This run uses the ASAP7 PDK with modified .lib files. The gates' delay, capacitance and power values were changed, so the results differ from those of the original ASAP7. The other PDK files (.lef, .gds, wire RC) are unchanged.

## src/rtl/sys_row_feeder_if.sv

```systemverilog
// WritePort row bus: valid/ready handshake carrying one LEN-wide row.
// master drives wvalid/wdata, slave returns wready.
interface sys_row_feeder_if #(
  parameter int LEN   = 6,
  parameter int WIDTH = 32
);
  logic             wvalid;
  logic             wready;
  logic [WIDTH-1:0] wdata [LEN];

  modport master (
    output wvalid,
    output wdata,
    input  wready
  );

  modport slave (
    input  wvalid,
    input  wdata,
    output wready
  );
endinterface

```

## src/rtl/sys_row_feeder.sv

```systemverilog
// Row FIFO plus diagonal skew feeding the systolic array; lane i lags lane 0 by i.
// Ports: clk, rst_n, wp (row write bus), en, feed_value/feed_valid, level, busy.
module sys_row_feeder #(
  parameter int LEN   = 6,
  parameter int WIDTH = 32,
  parameter int DEPTH = 4,
  localparam int PW   = $clog2(DEPTH),
  localparam int LW   = $clog2(DEPTH) + 1
) (
  input  logic                 clk,
  input  logic                 rst_n,
  sys_row_feeder_if.slave      wp,
  input  logic                 en,
  output logic [WIDTH-1:0]     feed_value [LEN],
  output logic [LEN-1:0]       feed_valid,
  output logic [LW-1:0]        level,
  output logic                 busy
);

  localparam logic [LW-1:0] FULL = LW'(DEPTH);

  logic [WIDTH-1:0] mem_q [DEPTH][LEN];
  logic [WIDTH-1:0] head  [LEN];

  logic [PW-1:0] wr_ptr_q, wr_ptr_d;
  logic [PW-1:0] rd_ptr_q, rd_ptr_d;
  logic [LW-1:0] level_q, level_d;
  logic          busy_q, busy_d;

  logic          wready;
  logic          push;
  logic          pop;
  logic [LEN-1:0] lane_nxt;

  // No bypass: a full FIFO refuses even when a pop happens this cycle.
  assign wready    = rst_n & (level_q < FULL);
  assign wp.wready = wready;
  assign push      = wp.wvalid & wready;
  assign pop       = en & (level_q != '0);
  assign head      = mem_q[rd_ptr_q];
  assign level     = level_q;
  assign busy      = busy_q;

  always_comb begin
    wr_ptr_d = wr_ptr_q;
    rd_ptr_d = rd_ptr_q;
    level_d  = level_q;
    if (push) wr_ptr_d = wr_ptr_q + PW'(1);
    if (pop)  rd_ptr_d = rd_ptr_q + PW'(1);
    unique case ({push, pop})
      2'b10:   level_d = level_q + LW'(1);
      2'b01:   level_d = level_q - LW'(1);
      default: level_d = level_q;
    endcase
    busy_d = (level_d != '0) | (|lane_nxt);
  end

  always_ff @(posedge clk) begin
    if (push) mem_q[wr_ptr_q] <= wp.wdata;
  end

  always_ff @(posedge clk or negedge rst_n) begin
    if (!rst_n) begin
      wr_ptr_q <= '0;
      rd_ptr_q <= '0;
      level_q  <= '0;
      busy_q   <= 1'b0;
    end else begin
      wr_ptr_q <= wr_ptr_d;
      rd_ptr_q <= rd_ptr_d;
      level_q  <= level_d;
      busy_q   <= busy_d;
    end
  end

  for (genvar i = 0; i < LEN; i++) begin : g_lane
    logic [WIDTH-1:0] val_q [i+1];
    logic [WIDTH-1:0] val_d [i+1];
    logic [i:0]       vld_q;
    logic [i:0]       vld_d;

    // Bubbles carry value 0 so invalid lanes always read as 0.
    always_comb begin
      val_d[0] = pop ? head[i] : '0;
      vld_d[0] = pop;
      for (int j = 1; j <= i; j++) begin
        val_d[j] = val_q[j-1];
        vld_d[j] = vld_q[j-1];
      end
    end

    always_ff @(posedge clk or negedge rst_n) begin
      if (!rst_n) begin
        for (int j = 0; j <= i; j++) val_q[j] <= '0;
        vld_q <= '0;
      end else if (en) begin
        for (int j = 0; j <= i; j++) val_q[j] <= val_d[j];
        vld_q <= vld_d;
      end
    end

    assign feed_value[i] = val_q[i];
    assign feed_valid[i] = vld_q[i];
    assign lane_nxt[i]   = en ? (|vld_d) : (|vld_q);
  end

endmodule

```

## src/flat_wrapper.sv

```systemverilog
// flat-port wrapper written by rule: the top's interface ports become plain ports
module sys_row_feeder_flat 
#(
  parameter int LEN   = 6,
  parameter int WIDTH = 32,
  parameter int DEPTH = 4,
  localparam int PW   = $clog2(DEPTH),
  localparam int LW   = $clog2(DEPTH) + 1
)
  (clk, rst_n, en, feed_value, feed_valid, level, busy, wp_wvalid, wp_wdata, wp_wready);
  sys_row_feeder_if #(.LEN(LEN), .WIDTH(WIDTH)) wp_i ();
  input  logic clk;
  input  logic rst_n;
  input  logic en;
  output logic [WIDTH-1:0] feed_value[LEN];
  output logic [LEN-1:0] feed_valid;
  output logic [LW-1:0] level;
  output logic busy;
  input wire logic [$bits(wp_i.wvalid)-1:0] wp_wvalid;
  input wire logic [$bits(wp_i.wdata)-1:0] wp_wdata;
  output wire logic [$bits(wp_i.wready)-1:0] wp_wready;
  assign wp_i.wvalid = wp_wvalid;
  assign wp_i.wdata = {>>{wp_wdata}};
  assign wp_wready = wp_i.wready;
  sys_row_feeder #(.LEN(LEN), .WIDTH(WIDTH), .DEPTH(DEPTH)) u_core (.clk(clk), .rst_n(rst_n), .wp(wp_i), .en(en), .feed_value(feed_value), .feed_valid(feed_valid), .level(level), .busy(busy));
endmodule
```

## config.mk

```make
export PLATFORM = asap7
export DESIGN_NAME = sys_row_feeder_flat
export DESIGN_NICKNAME = d
export VERILOG_FILES = /design/src/rtl/sys_row_feeder_if.sv /design/src/rtl/sys_row_feeder.sv /design/src/flat_wrapper.sv
export SDC_FILE = /design/constraint.sdc
export NUM_CORES = 2
export LEC_CHECK = 0
export ABC_AREA = 1
export BUFFER_PORTS_ARGS = -buffer_cell BUFx2_ASAP7_75t_R
export CAP_MARGIN = 25
export CORE_ASPECT_RATIO = 0.7
export CORE_MARGIN = 0.5
export CORE_UTILIZATION = 45
export CORNER = WC
export CTS_CLUSTER_SIZE = 20
export DETAILED_ROUTE_END_ITERATION = 12
export PLACE_DENSITY_LB_ADDON = 0.12
export SLEW_MARGIN = 25
export SYNTH_ARGS = -nofsm -noshare
export SYNTH_HDL_FRONTEND = slang
export SYNTH_SLANG_ARGS = --single-unit
export WC_NLDM_LIB_FILES = /design/modified/asap7sc7p5t_AO_RVT_SS_nldm_211120.lib /design/modified/asap7sc7p5t_INVBUF_RVT_SS_nldm_220122.lib /design/modified/asap7sc7p5t_OA_RVT_SS_nldm_211120.lib /design/modified/asap7sc7p5t_SIMPLE_RVT_SS_nldm_211120.lib /design/modified/asap7sc7p5t_SEQ_RVT_SS_nldm_220123.lib
```

## constraint.sdc

```tcl
# times in ps, capacitances in fF
create_clock -name clk -period 595 [get_ports clk]
set_input_delay 29.75 -clock clk [delete_from_list [all_inputs] [get_ports clk]]
set_output_delay 29.75 -clock clk [all_outputs]
set_load 2 [all_outputs]
```

## asap7_excerpts/config.mk

```make
# Some lines of asap7/config.mk
# A value set with ?= is a default, which the design's own settings replace.
export DONT_USE_CELLS          = *x1p*_ASAP7* *xp*_ASAP7*
export DONT_USE_CELLS          += SDF* ICG*
export IO_PLACER_H             ?= M4
export IO_PLACER_V             ?= M5
export PLACE_DENSITY ?= 0.60
export MIN_ROUTING_LAYER       ?= M2
export MIN_CLK_ROUTING_LAYER   ?= M4
export MAX_ROUTING_LAYER       ?= M7
```

## asap7_excerpts/tech.lef

```lef
# Some lines of asap7/lef/asap7_tech_1x_201209.lef
LAYER M2
  TYPE ROUTING ;
  DIRECTION HORIZONTAL ;
  WIDTH 0.018 ;
  PITCH 0.045 0.036 ;
END M2
LAYER M3
  TYPE ROUTING ;
  DIRECTION VERTICAL ;
  PITCH 0.036 ;
  WIDTH 0.018 ;
END M3
LAYER M4
  TYPE ROUTING ;
  DIRECTION HORIZONTAL ;
  PITCH 0.048 ;
  WIDTH 0.024 ;
END M4
LAYER M5
  TYPE ROUTING ;
  DIRECTION VERTICAL ;
  PITCH 0.048 ;
  WIDTH 0.024 ;
END M5
LAYER M6
  TYPE ROUTING ;
  DIRECTION HORIZONTAL ;
  PITCH 0.064 ;
  WIDTH 0.032 ;
END M6
LAYER M7
  TYPE ROUTING ;
  DIRECTION VERTICAL ;
  PITCH 0.064 ;
  WIDTH 0.032 ;
  TYPE ROUTING ;
  DIRECTION VERTICAL ;
END M7
# Some lines of asap7/lef/asap7sc7p5t_28_R_1x_220121a.lef
SITE asap7sc7p5t
  CLASS CORE ;
  SIZE 0.054 BY 0.270 ;
END asap7sc7p5t
```

## asap7_excerpts/setRC.tcl

```tcl
# Some lines of asap7/setRC.tcl
# kohm/um and fF/um, for estimates until the routed wires are extracted.
set_layer_rc -layer M2 -resistance 4.62311E-02 -capacitance 1.84542E-01
set_layer_rc -layer M3 -resistance 3.63251E-02 -capacitance 1.53955E-01
set_layer_rc -layer M4 -resistance 2.03083E-02 -capacitance 1.89434E-01
set_layer_rc -layer M5 -resistance 1.93005E-02 -capacitance 1.71593E-01
set_layer_rc -layer M6 -resistance 1.18619E-02 -capacitance 1.76146E-01
set_layer_rc -layer M7 -resistance 1.25311E-02 -capacitance 1.47030E-01
set_wire_rc -signal -resistance 3.23151E-02 -capacitance 1.73323E-01
set_wire_rc -clock -resistance 5.13971E-02 -capacitance 1.44549E-01
```

## asap7_excerpts/modified/cells.lib

```liberty
/* modified .lib (not the original values) */
/* Excerpt of the modified library that the flow read. Cells: for some kinds of gate, the type with
   the most total area after synthesis. Some cells of the worst setup path after synthesis are
   included. Delay tables are given for some arcs of that path, cut to the rows and columns near its
   slews and loads. Where several tables fit an arc's edges, the slowest sets its delay; tables that
   set no delay on this path are left out. The other tables are samples, cut to their first index
   points. All files have the units and conditions of the first. Other cells, attributes and tables
   are omitted. */
/* /design/modified/asap7sc7p5t_AO_RVT_SS_nldm_211120.lib (modified) */
library (asap7sc7p5t_AO_RVT_SS_nldm_211120) {
  delay_model : table_lookup;
  capacitive_load_unit (1,ff);
  leakage_power_unit : "1pW";
  time_unit : "1ps";
  voltage_unit : "1V";
  input_threshold_pct_fall : 50;
  input_threshold_pct_rise : 50;
  nom_voltage : 0.63;
  output_threshold_pct_fall : 50;
  output_threshold_pct_rise : 50;
  slew_lower_threshold_pct_fall : 10;
  slew_lower_threshold_pct_rise : 10;
  slew_upper_threshold_pct_fall : 90;
  slew_upper_threshold_pct_rise : 90;
  lu_table_template (delay_template_7x7_x1) {
    variable_1 : input_net_transition;
    variable_2 : total_output_net_capacitance;
  }
  power_lut_template (power_template_7x7_x1) {
    variable_1 : input_transition_time;
    variable_2 : total_output_net_capacitance;
  }
  cell (AO21x1_ASAP7_75t_R) {
    area : 0.08748;
    leakage_power () {
      value : 925.431;
    }
    pin (Y) {
      direction : output;
      function : "(A1 * A2) + (B)";
      internal_power () {
        related_pin : "B";
        when : "(!A1 * !A2)";
        rise_power (power_template_7x7_x1) {
          index_1 ("5, 10");
          index_2 ("0.72, 1.44, 2.88");
          values ( \
            "0.0908241, 0.0938036, 0.0960806", \
            "0.0881933, 0.091288, 0.0937802" \
          );
        }
      }
    }
    pin (A1) {
      direction : input;
      capacitance : 0.674003;
    }
    pin (A2) {
      direction : input;
      capacitance : 0.69201;
    }
    pin (B) {
      direction : input;
      capacitance : 0.693175;
    }
  }
  cell (AOI21x1_ASAP7_75t_R) {
    area : 0.11664;
    pin (Y) {
      direction : output;
      function : "(!A1 * !B) + (!A2 * !B)";
      timing () {
        related_pin : "B";
        timing_sense : negative_unate;
        timing_type : combinational;
        when : "(A1 * !A2)";
        cell_rise (delay_template_7x7_x1) {
          index_1 ("10, 20, 40");
          index_2 ("1.44, 2.88");
          values ( \
            "16.1416, 23.2947", \
            "18.3845, 25.4649", \
            "23.0714, 30.2374" \
          );
        }
      }
    }
    pin (A1) {
      direction : input;
      capacitance : 1.34858;
    }
    pin (A2) {
      direction : input;
      capacitance : 1.15981;
    }
    pin (B) {
      direction : input;
      capacitance : 1.39692;
    }
  }
}
/* /design/modified/asap7sc7p5t_INVBUF_RVT_SS_nldm_220122.lib (modified) */
library (asap7sc7p5t_INVBUF_RVT_SS_nldm_211120) {
  lu_table_template (delay_template_7x7_x1) {
    variable_1 : input_net_transition;
    variable_2 : total_output_net_capacitance;
  }
  cell (BUFx12f_ASAP7_75t_R) {
    area : 0.26244;
    leakage_power () {
      value : 5205.08;
    }
    pin (Y) {
      direction : output;
      function : "A";
      timing () {
        related_pin : "A";
        timing_sense : positive_unate;
        timing_type : combinational;
        cell_rise (delay_template_7x7_x1) {
          index_1 ("5, 10");
          index_2 ("5.76, 11.52, 23.04");
          values ( \
            "22.5915, 26.8442, 34.34", \
            "24.6466, 28.9004, 36.3918" \
          );
        }
      }
    }
    pin (A) {
      direction : input;
      capacitance : 2.54567;
    }
  }
  cell (INVx1_ASAP7_75t_R) {
    area : 0.04374;
    leakage_power () {
      value : 431.366;
    }
    pin (Y) {
      direction : output;
      function : "!A";
      timing () {
        related_pin : "A";
        timing_sense : negative_unate;
        timing_type : combinational;
        cell_rise (delay_template_7x7_x1) {
          index_1 ("40, 80, 160");
          index_2 ("5.76, 11.52");
          values ( \
            "68.63, 114.101", \
            "87.4677, 133.081", \
            "119.314, 170.928" \
          );
        }
      }
    }
    pin (A) {
      direction : input;
      capacitance : 0.71767;
    }
  }
}
/* /design/modified/asap7sc7p5t_OA_RVT_SS_nldm_211120.lib (modified) */
library (asap7sc7p5t_OA_RVT_SS_nldm_211120) {
  lu_table_template (delay_template_7x7_x1) {
    variable_1 : input_net_transition;
    variable_2 : total_output_net_capacitance;
  }
  cell (OA21x2_ASAP7_75t_R) {
    area : 0.10206;
    pin (Y) {
      direction : output;
      function : "(A1 * B) + (A2 * B)";
      timing () {
        related_pin : "A2";
        timing_sense : positive_unate;
        timing_type : combinational;
        cell_fall (delay_template_7x7_x1) {
          index_1 ("20, 40, 80");
          index_2 ("1.44, 2.88, 5.76");
          values ( \
            "35.82, 40.5363, 48.264", \
            "41.3398, 46.0324, 53.5467", \
            "50.5783, 55.4472, 63.3988" \
          );
        }
      }
    }
    pin (A1) {
      direction : input;
      capacitance : 0.769508;
    }
    pin (A2) {
      direction : input;
      capacitance : 0.814386;
    }
    pin (B) {
      direction : input;
      capacitance : 0.797412;
    }
  }
  cell (OAI21x1_ASAP7_75t_R) {
    area : 0.11664;
    leakage_power () {
      value : 1126.43;
    }
    pin (Y) {
      direction : output;
      function : "(!A1 * !A2) + (!B)";
    }
    pin (A1) {
      direction : input;
      capacitance : 1.54236;
    }
    pin (A2) {
      direction : input;
      capacitance : 1.31155;
    }
    pin (B) {
      direction : input;
      capacitance : 1.75134;
    }
  }
}
/* /design/modified/asap7sc7p5t_SIMPLE_RVT_SS_nldm_211120.lib (modified) */
library (asap7sc7p5t_SIMPLE_RVT_SS_nldm_211120) {
  lu_table_template (delay_template_7x7_x1) {
    variable_1 : input_net_transition;
    variable_2 : total_output_net_capacitance;
  }
  power_lut_template (power_template_7x7_x1) {
    variable_1 : input_transition_time;
    variable_2 : total_output_net_capacitance;
  }
  cell (AND2x2_ASAP7_75t_R) {
    area : 0.08748;
    leakage_power () {
      value : 1219.57;
    }
    pin (Y) {
      direction : output;
      function : "(A * B)";
      timing () {
        related_pin : "A";
        timing_sense : positive_unate;
        timing_type : combinational;
        cell_fall (delay_template_7x7_x1) {
          index_1 ("40, 80, 160, 320");
          index_2 ("1.44, 2.88");
          values ( \
            "54.5817, 60.6883", \
            "70.2279, 76.6374", \
            "91.2684, 98.3042", \
            "119.688, 127.609" \
          );
        }
      }
    }
    pin (A) {
      direction : input;
      capacitance : 0.622019;
    }
    pin (B) {
      direction : input;
      capacitance : 0.681639;
    }
  }
  cell (FAx1_ASAP7_75t_R) {
    area : 0.20412;
    leakage_power () {
      value : 2414.22;
    }
    pin (CON) {
      direction : output;
      function : "(!A * !B) + (!A * !CI) + (!B * !CI)";
      timing () {
        related_pin : "B";
        timing_sense : negative_unate;
        timing_type : combinational;
        when : "(A * !CI)";
        cell_fall (delay_template_7x7_x1) {
          index_1 ("40, 80, 160");
          index_2 ("1.44, 2.88");
          values ( \
            "49.8889, 65.7643", \
            "65.4947, 82.9332", \
            "86.9906, 110.637" \
          );
        }
      }
    }
    pin (SN) {
      direction : output;
      function : "(A * B * !CI) + (A * !B * CI) + (!A * B * CI) + (!A * !B * !CI)";
    }
    pin (A) {
      direction : input;
      capacitance : 2.35399;
    }
    pin (B) {
      direction : input;
      capacitance : 2.57568;
    }
    pin (CI) {
      direction : input;
      capacitance : 1.95454;
    }
  }
  cell (NAND2x1_ASAP7_75t_R) {
    area : 0.08748;
    leakage_power () {
      value : 785.323;
    }
    pin (Y) {
      direction : output;
      function : "(!A) + (!B)";
      timing () {
        related_pin : "B";
        timing_sense : negative_unate;
        timing_type : combinational;
        cell_rise (delay_template_7x7_x1) {
          index_1 ("5, 10, 20");
          index_2 ("0.72, 1.44, 2.88");
          values ( \
            "15.2205, 21.2427, 32.8285", \
            "17.1722, 23.2634, 34.8864", \
            "21.584, 27.4532, 39.1963" \
          );
        }
      }
    }
    pin (A) {
      direction : input;
      capacitance : 1.43359;
    }
    pin (B) {
      direction : input;
      capacitance : 1.43289;
    }
  }
  cell (NOR2x1_ASAP7_75t_R) {
    area : 0.08748;
    leakage_power () {
      value : 608.639;
    }
    pin (Y) {
      direction : output;
      function : "(!A * !B)";
      timing () {
        related_pin : "A";
        timing_sense : negative_unate;
        timing_type : combinational;
        cell_fall (delay_template_7x7_x1) {
          index_1 ("10, 20, 40");
          index_2 ("0.72, 1.44");
          values ( \
            "9.46873, 12.0204", \
            "12.01, 14.5714", \
            "16.3245, 19.558" \
          );
        }
      }
      internal_power () {
        related_pin : "B";
        rise_power (power_template_7x7_x1) {
          index_1 ("5, 10, 20");
          index_2 ("0.72, 1.44");
          values ( \
            "0.164738, 0.167135", \
            "0.160321, 0.163197", \
            "0.156758, 0.159097" \
          );
        }
      }
    }
    pin (A) {
      direction : input;
      capacitance : 1.27868;
    }
    pin (B) {
      direction : input;
      capacitance : 1.29969;
    }
  }
  cell (OR2x2_ASAP7_75t_R) {
    area : 0.08748;
    leakage_power () {
      value : 1143.66;
    }
    pin (Y) {
      direction : output;
      function : "(A) + (B)";
      timing () {
        related_pin : "A";
        timing_sense : positive_unate;
        timing_type : combinational;
        cell_rise (delay_template_7x7_x1) {
          index_1 ("5, 10, 20");
          index_2 ("1.44, 2.88");
          values ( \
            "22.794, 27.4306", \
            "24.4395, 29.0716", \
            "27.5572, 32.1774" \
          );
        }
      }
    }
    pin (A) {
      direction : input;
      capacitance : 0.610214;
    }
    pin (B) {
      direction : input;
      capacitance : 0.627999;
    }
  }
  cell (TIEHIx1_ASAP7_75t_R) {
    area : 0.04374;
    leakage_power () {
      value : 0.767394;
    }
    pin (H) {
      direction : output;
      function : "1";
    }
  }
  cell (XOR2x2_ASAP7_75t_R) {
    area : 0.16038;
    leakage_power () {
      value : 1678.68;
    }
    pin (Y) {
      direction : output;
      function : "(A * !B) + (!A * B)";
      timing () {
        related_pin : "A";
        timing_sense : positive_unate;
        timing_type : combinational;
        when : "!B";
        cell_rise (delay_template_7x7_x1) {
          index_1 ("5, 10");
          index_2 ("1.44, 2.88, 5.76");
          values ( \
            "26.5652, 31.4754, 39.9356", \
            "27.7366, 32.6362, 41.0904" \
          );
        }
      }
    }
    pin (A) {
      direction : input;
      capacitance : 0.923508;
    }
    pin (B) {
      direction : input;
      capacitance : 0.98226;
    }
  }
}
/* /design/modified/asap7sc7p5t_SEQ_RVT_SS_nldm_220123.lib (modified) */
library (asap7sc7p5t_SEQ_RVT_SS_nldm_220123) {
  lu_table_template (delay_template_7x7) {
    variable_1 : input_net_transition;
    variable_2 : total_output_net_capacitance;
  }
  power_lut_template (passive_power_template_7x1) {
    variable_1 : input_transition_time;
  }
  cell (DFFASRHQNx1_ASAP7_75t_R) {
    area : 0.37908;
    leakage_power () {
      value : 3203.51;
    }
    pin (QN) {
      direction : output;
      function : "IQN";
      timing () {
        related_pin : "CLK";
        timing_sense : non_unate;
        timing_type : rising_edge;
        cell_fall (delay_template_7x7) {
          index_1 ("5, 10, 20");
          index_2 ("1.44, 2.88, 5.76");
          values ( \
            "73.5527, 85.1931, 102.044", \
            "75.0723, 86.715, 103.555", \
            "78.0884, 89.7351, 106.582" \
          );
        }
      }
    }
    pin (CLK) {
      direction : input;
      capacitance : 0.447001;
      internal_power () {
        when : "(!D * !RESETN * !SETN * !QN)";
        rise_power (passive_power_template_7x1) {
          index_1 ("5, 10");
          values ( \
            "0.127361, 0.126418" \
          );
        }
      }
    }
    pin (D) {
      direction : input;
      capacitance : 0.543645;
    }
    pin (RESETN) {
      direction : input;
      capacitance : 0.725146;
    }
    pin (SETN) {
      direction : input;
      capacitance : 1.0572;
    }
    ff (IQN,IQNN) {
      clear : "!SETN";
      clocked_on : "CLK";
      next_state : "!D";
      preset : "!RESETN";
    }
  }
}
```

# results with the modified .lib
Cells and area after synthesis, for the excerpt's cell types
- cells by type (library cell ; count ; area of all instances (µm²)):
    DFFASRHQNx1 ; 687 ; 260.428
    NOR2x1 ; 1143 ; 99.990
    AO21x1 ; 1136 ; 99.377
    OAI21x1 ; 384 ; 44.790
    OA21x2 ; 385 ; 39.293
    BUFx12f ; 76 ; 19.945
    INVx1 ; 407 ; 17.802
    AOI21x1 ; 122 ; 14.230
    AND2x2 ; 121 ; 10.585
    XOR2x2 ; 5 ; 0.802
    FAx1 ; 1 ; 0.204
    NAND2x1 ; 2 ; 0.175
    OR2x2 ; 1 ; 0.087
    TIEHIx1 ; 1 ; 0.044
    types not in the excerpt (17) ; 1350 ; 279.047
    total ; 5821 ; 886.799

Worst setup path after synthesis, arc by arc
Ideal clock, no wire load.
- kind: reg2reg
- launch clock arrival: 0.0 ps
- arcs (library cell ; pins ; transitions ; slew at the input (ps) ; load (fF) ; cell delay (ps)):
    DFFASRHQNx1 ; CLK -> QN ; rise -> fall ; 0.0 ; 1.95 ; 76.1
    INVx1 ; A -> Y ; fall -> rise ; 41.2 ; 7.46 ; 82.6
    FAx1 ; B -> CON ; rise -> fall ; 137.1 ; 2.55 ; 97.7
    AND2x2 ; A -> Y ; fall -> fall ; 110.6 ; 0.81 ; 75.4
    OA21x2 ; A2 -> Y ; fall -> fall ; 21.4 ; 1.39 ; 36.1
    AOI21x1 ; B -> Y ; fall -> rise ; 16.0 ; 1.79 ; 19.2
    NOR2x1 ; A -> Y ; rise -> fall ; 28.0 ; 1.43 ; 16.5
    NAND2x1 ; B -> Y ; fall -> rise ; 17.3 ; 0.54 ; 19.0
- data arrival time: 422.5 ps
- required time: 564.6 ps
- path slack: 142.1 ps

# results with the modified .lib
==> flow_summary.json <==
{
  "status": "finished, violations left",
  "violations": "max-slew violations",
  "cpMostUsedCell": "BUFx2",
  "n_antenna_cell": 0,
  "drt_iter0_markers": 1323,
  "p_per_area_nw_per_um2": 8360,
  "grt_pass1_wl_mm": 28.9,
  "rsz0062_at_grt": "no",
  "fmax_mhz": 1700,
  "coreArea_um2": 1960,
  "crit_type": "flip-flop to flip-flop",
  "period_share_pct": 98.6,
  "p_leak_nw": 6490,
  "r2r_cells": 9,
  "cp_data_required_time_ps": 735,
  "skew_ps": 16.8,
  "cp.arrival_ps": 727,
  "die_x_um": 54.1,
  "tns_ps": 0,
  "dp_hpwl_mm": 11.2,
  "regArea_um2": 484,
  "fin_crit_ps": 587,
  "holdWs_ps": 26.6,
  "p_seq_share_pct": 37.8,
  "wl_m4_mm": 1.32,
  "setup.worst_path.end_class": "flip-flop",
  "synth-seq-cells": 1455,
  "dieArea_um2": 2060,
  "utilization_pct": 53.6,
  "p_sw_mw": 3.87,
  "nets": 7890,
  "vias": 58100,
  "p_int_mw": 4.91,
  "worstHoldPathType": "input port to flip-flop",
  "finalHoldViolCount": 0,
  "drive_gt1_share_pct": 28.7,
  "layout_common_cells": "BUFx2, NOR2x1, AO21x1",
  "gp_congestion": 0.547,
  "startpoint": "u_core.level[2]",
  "drc_errors": 0,
  "gr-total-overflow": 0,
  "synth_top_area_cell": "DFFASRHQNx1",
  "finalSetupViolations": 0,
  "cts_num_sinks": 1455,
  "yosysUniqueCellTypes": 31,
  "viasPerCell": 7.11,
  "r2r_slack_ps": 8,
  "cts_tree": "built",
  "wl_m3_mm": 8.79,
  "root_buffer": "BUFx16f",
  "grtUsageTotal_pct": 10.8,
  "first_pass_iters": 4,
  "fp-row-count": 137,
  "boundaryPins": 399,
  "switching_share_pct": 44.1,
  "cp_cell_sequence": "INVx8 -> NOR3x2 -> BUFx2 -> AND3x2 -> BUFx6f -> BUFx10 -> NOR2x1 -> AO21x1 -> BUFx2",
  "slew-limit-headroom_pct": -52.0,
  "wl_per_cell_um": 2.29,
  "path_max_fanout": 70,
  "yosys.area.top_type_share_pct": 29.4,
  "cts_made_buffers": 82,
  "ir_drop_v": 0.00386,
  "ys_seq_area_share_pct": 54.6,
  "stdcell_count": 8175,
  "numPortBuffers": 398,
  "post_synth.cell_area_avg_um2": 0.152,
  "drv_slew": 72,
  "m2_length_mm": 8.16,
  "postRouteAntennaNets": 0,
  "place_inst": 7030,
  "layout_commonest_cell": "BUFx2",
  "path_clk_slew_ps": 24,
  "combPwrFrac_pct": 44.2,
  "reg2reg_to": "u_core.mem_q[0][112]",
  "chipHeight_um": 38.1,
  "synth_area_leaders": "DFFASRHQNx1, DFFHQNx1, NOR2x1, AO21x1, OAI21x1",
  "cp-endpoint": "u_core.mem_q[0][112]",
  "syn_inst": 5821,
  "wirelength_mm": 18.7,
  "syn2layout_area_growth_pct": 18.5,
  "r2r-start": "u_core.level[2]",
  "tightest_slew_ps": 486,
  "htree_levels": 3,
  "netlist_area_um2": 887,
  "start_util_pct": 45.3,
  "drv_cap": 0,
  "startpoint_type": "flip-flop",
  "clock_power_share_pct": 18.1,
  "cts_buffer_depth": 3,
  "synth_warnings": 1,
  "grt_pass1_vias": 52600,
  "cp_slowest_cell": "DFFASRHQNx1",
  "grt_max_degree": 113,
  "clk_latency_ps": 153,
  "fillerInstances": 10100,
  "max_stage_delay_ps": 113,
  "multi_input_area_um2": 334
}
-- layer usage --
layer / share of wire [%] / vias up / global-route usage (%)
M1: - / 22300 / -
M2: 44 / 32900 / 28.5
M3: 47 / 2526 / 21.2
M4: 7.0 / 412 / 1.70
M5: 2.4 / 0 / 1.66
M6: 0 / 0 / 0
M7: 0 / - / 0
-- worst min-delay path by stage --
stage                                     from                          to  slack, ps  depth (start not counted)
detailed placement  u_core.g_lane[5].val_d[95]  u_core.g_lane[5].val_d[95]         70                          1
CTS                              wp_wdata[168]        u_core.mem_q[2][168]        0.5                          6
global route                     wp_wdata[149]        u_core.mem_q[3][149]         14                          6
finish                           wp_wdata[163]        u_core.mem_q[0][163]         27                          6
global placement    u_core.g_lane[5].val_d[51]  u_core.g_lane[5].val_d[51]         69                          1
floorplan                                rst_n                 u_core.busy          7                          0
-- metrics by stage --
stage               power, mW  cell area, um^2  worst slack, ps
floorplan                6.50              917              142
global placement         6.98              928             68.9
detailed placement       7.01              930             50.3
CTS                      8.78             1040             15.7
global route             9.14             1050             1.92
finish                   8.78             1050             8.46
-- worst max-delay path: cells and delay by family (launching register included) --
kind	cells	cell delay (ps)
compound gates	1	29
flops	1	113
buf+inv	5	235
simple gates	3	128
-- cells in the mapped netlist (all sizes together) --
| cell type | instances |
|---|---|
| OAI21 | 384 |
| NOR2 | 1146 |
| AO31 | 1 |
| BUF | 450 |
| OA21 | 385 |
| NOR3 | 4 |
| TIEHI | 1 |
| XNOR2 | 1 |
| AND2 | 121 |
| XOR2 | 5 |
| OR2 | 1 |
| NAND2 | 2 |
| AND3 | 2 |
| INV | 412 |
| AO32 | 192 |
| FA | 1 |
| AO21 | 1136 |
| DFFHQN | 768 |
| AOI21 | 122 |
| DFFASRHQN | 687 |
-- power by group through the flow --
stage               combinational [mW]  clock [mW]  sequential [mW]
floorplan                         3.23           0             3.27
global placement                  3.64           0             3.35
detailed placement                3.66           0             3.35
CTS                               3.86        1.61             3.32
global route                      4.09        1.68             3.38
finish                            3.88        1.59             3.32
-- registers in the layout (all words and copies together) (netlist names) --
signal	flops
u_core.g_lane.val_d	480
u_core.g_lane.val_q	32
u_core.level	3
u_core.busy	1
u_core.mem_q	768
u_core.g_lane.vld_q	7
u_core.rd_ptr_q	2
u_core.wr_ptr_q	2
u_core.feed_value	160
-- cell families (layout without fill, tap and decap cells) --
kind of cell / after synthesis / count (layout) / synth area share, %
compound gates: 2220 / 2220 / 24.8
fa+ha+maj: 1 / 1 / 0.0230
other cells: 1 / 687 / 0.00493
xor+xnor: 6 / 6 / 0.109
simple gates: 1276 / 1276 / 12.7
buf+inv: 862 / 2117 / 7.74
flops: 1455 / 1455 / 54.6
-- cell type report --
cell class	instances	area share, %
clock buffer	148	3.89
clock inverter	5	0.150
inverter	412	1.76
multi-input combinational	3503	31.8
sequential	1455	46.1
tap	413	1.15
tie	687	2.86
timing repair buffer	1552	12.3
-- timing repair --
item	in CTS	in global routing
endpoints found under the setup margin	0	46
setup buffers	0	4
endpoints found under the hold margin	864	0
hold buffers	968	0
Power figures use the tool's default switching activity.
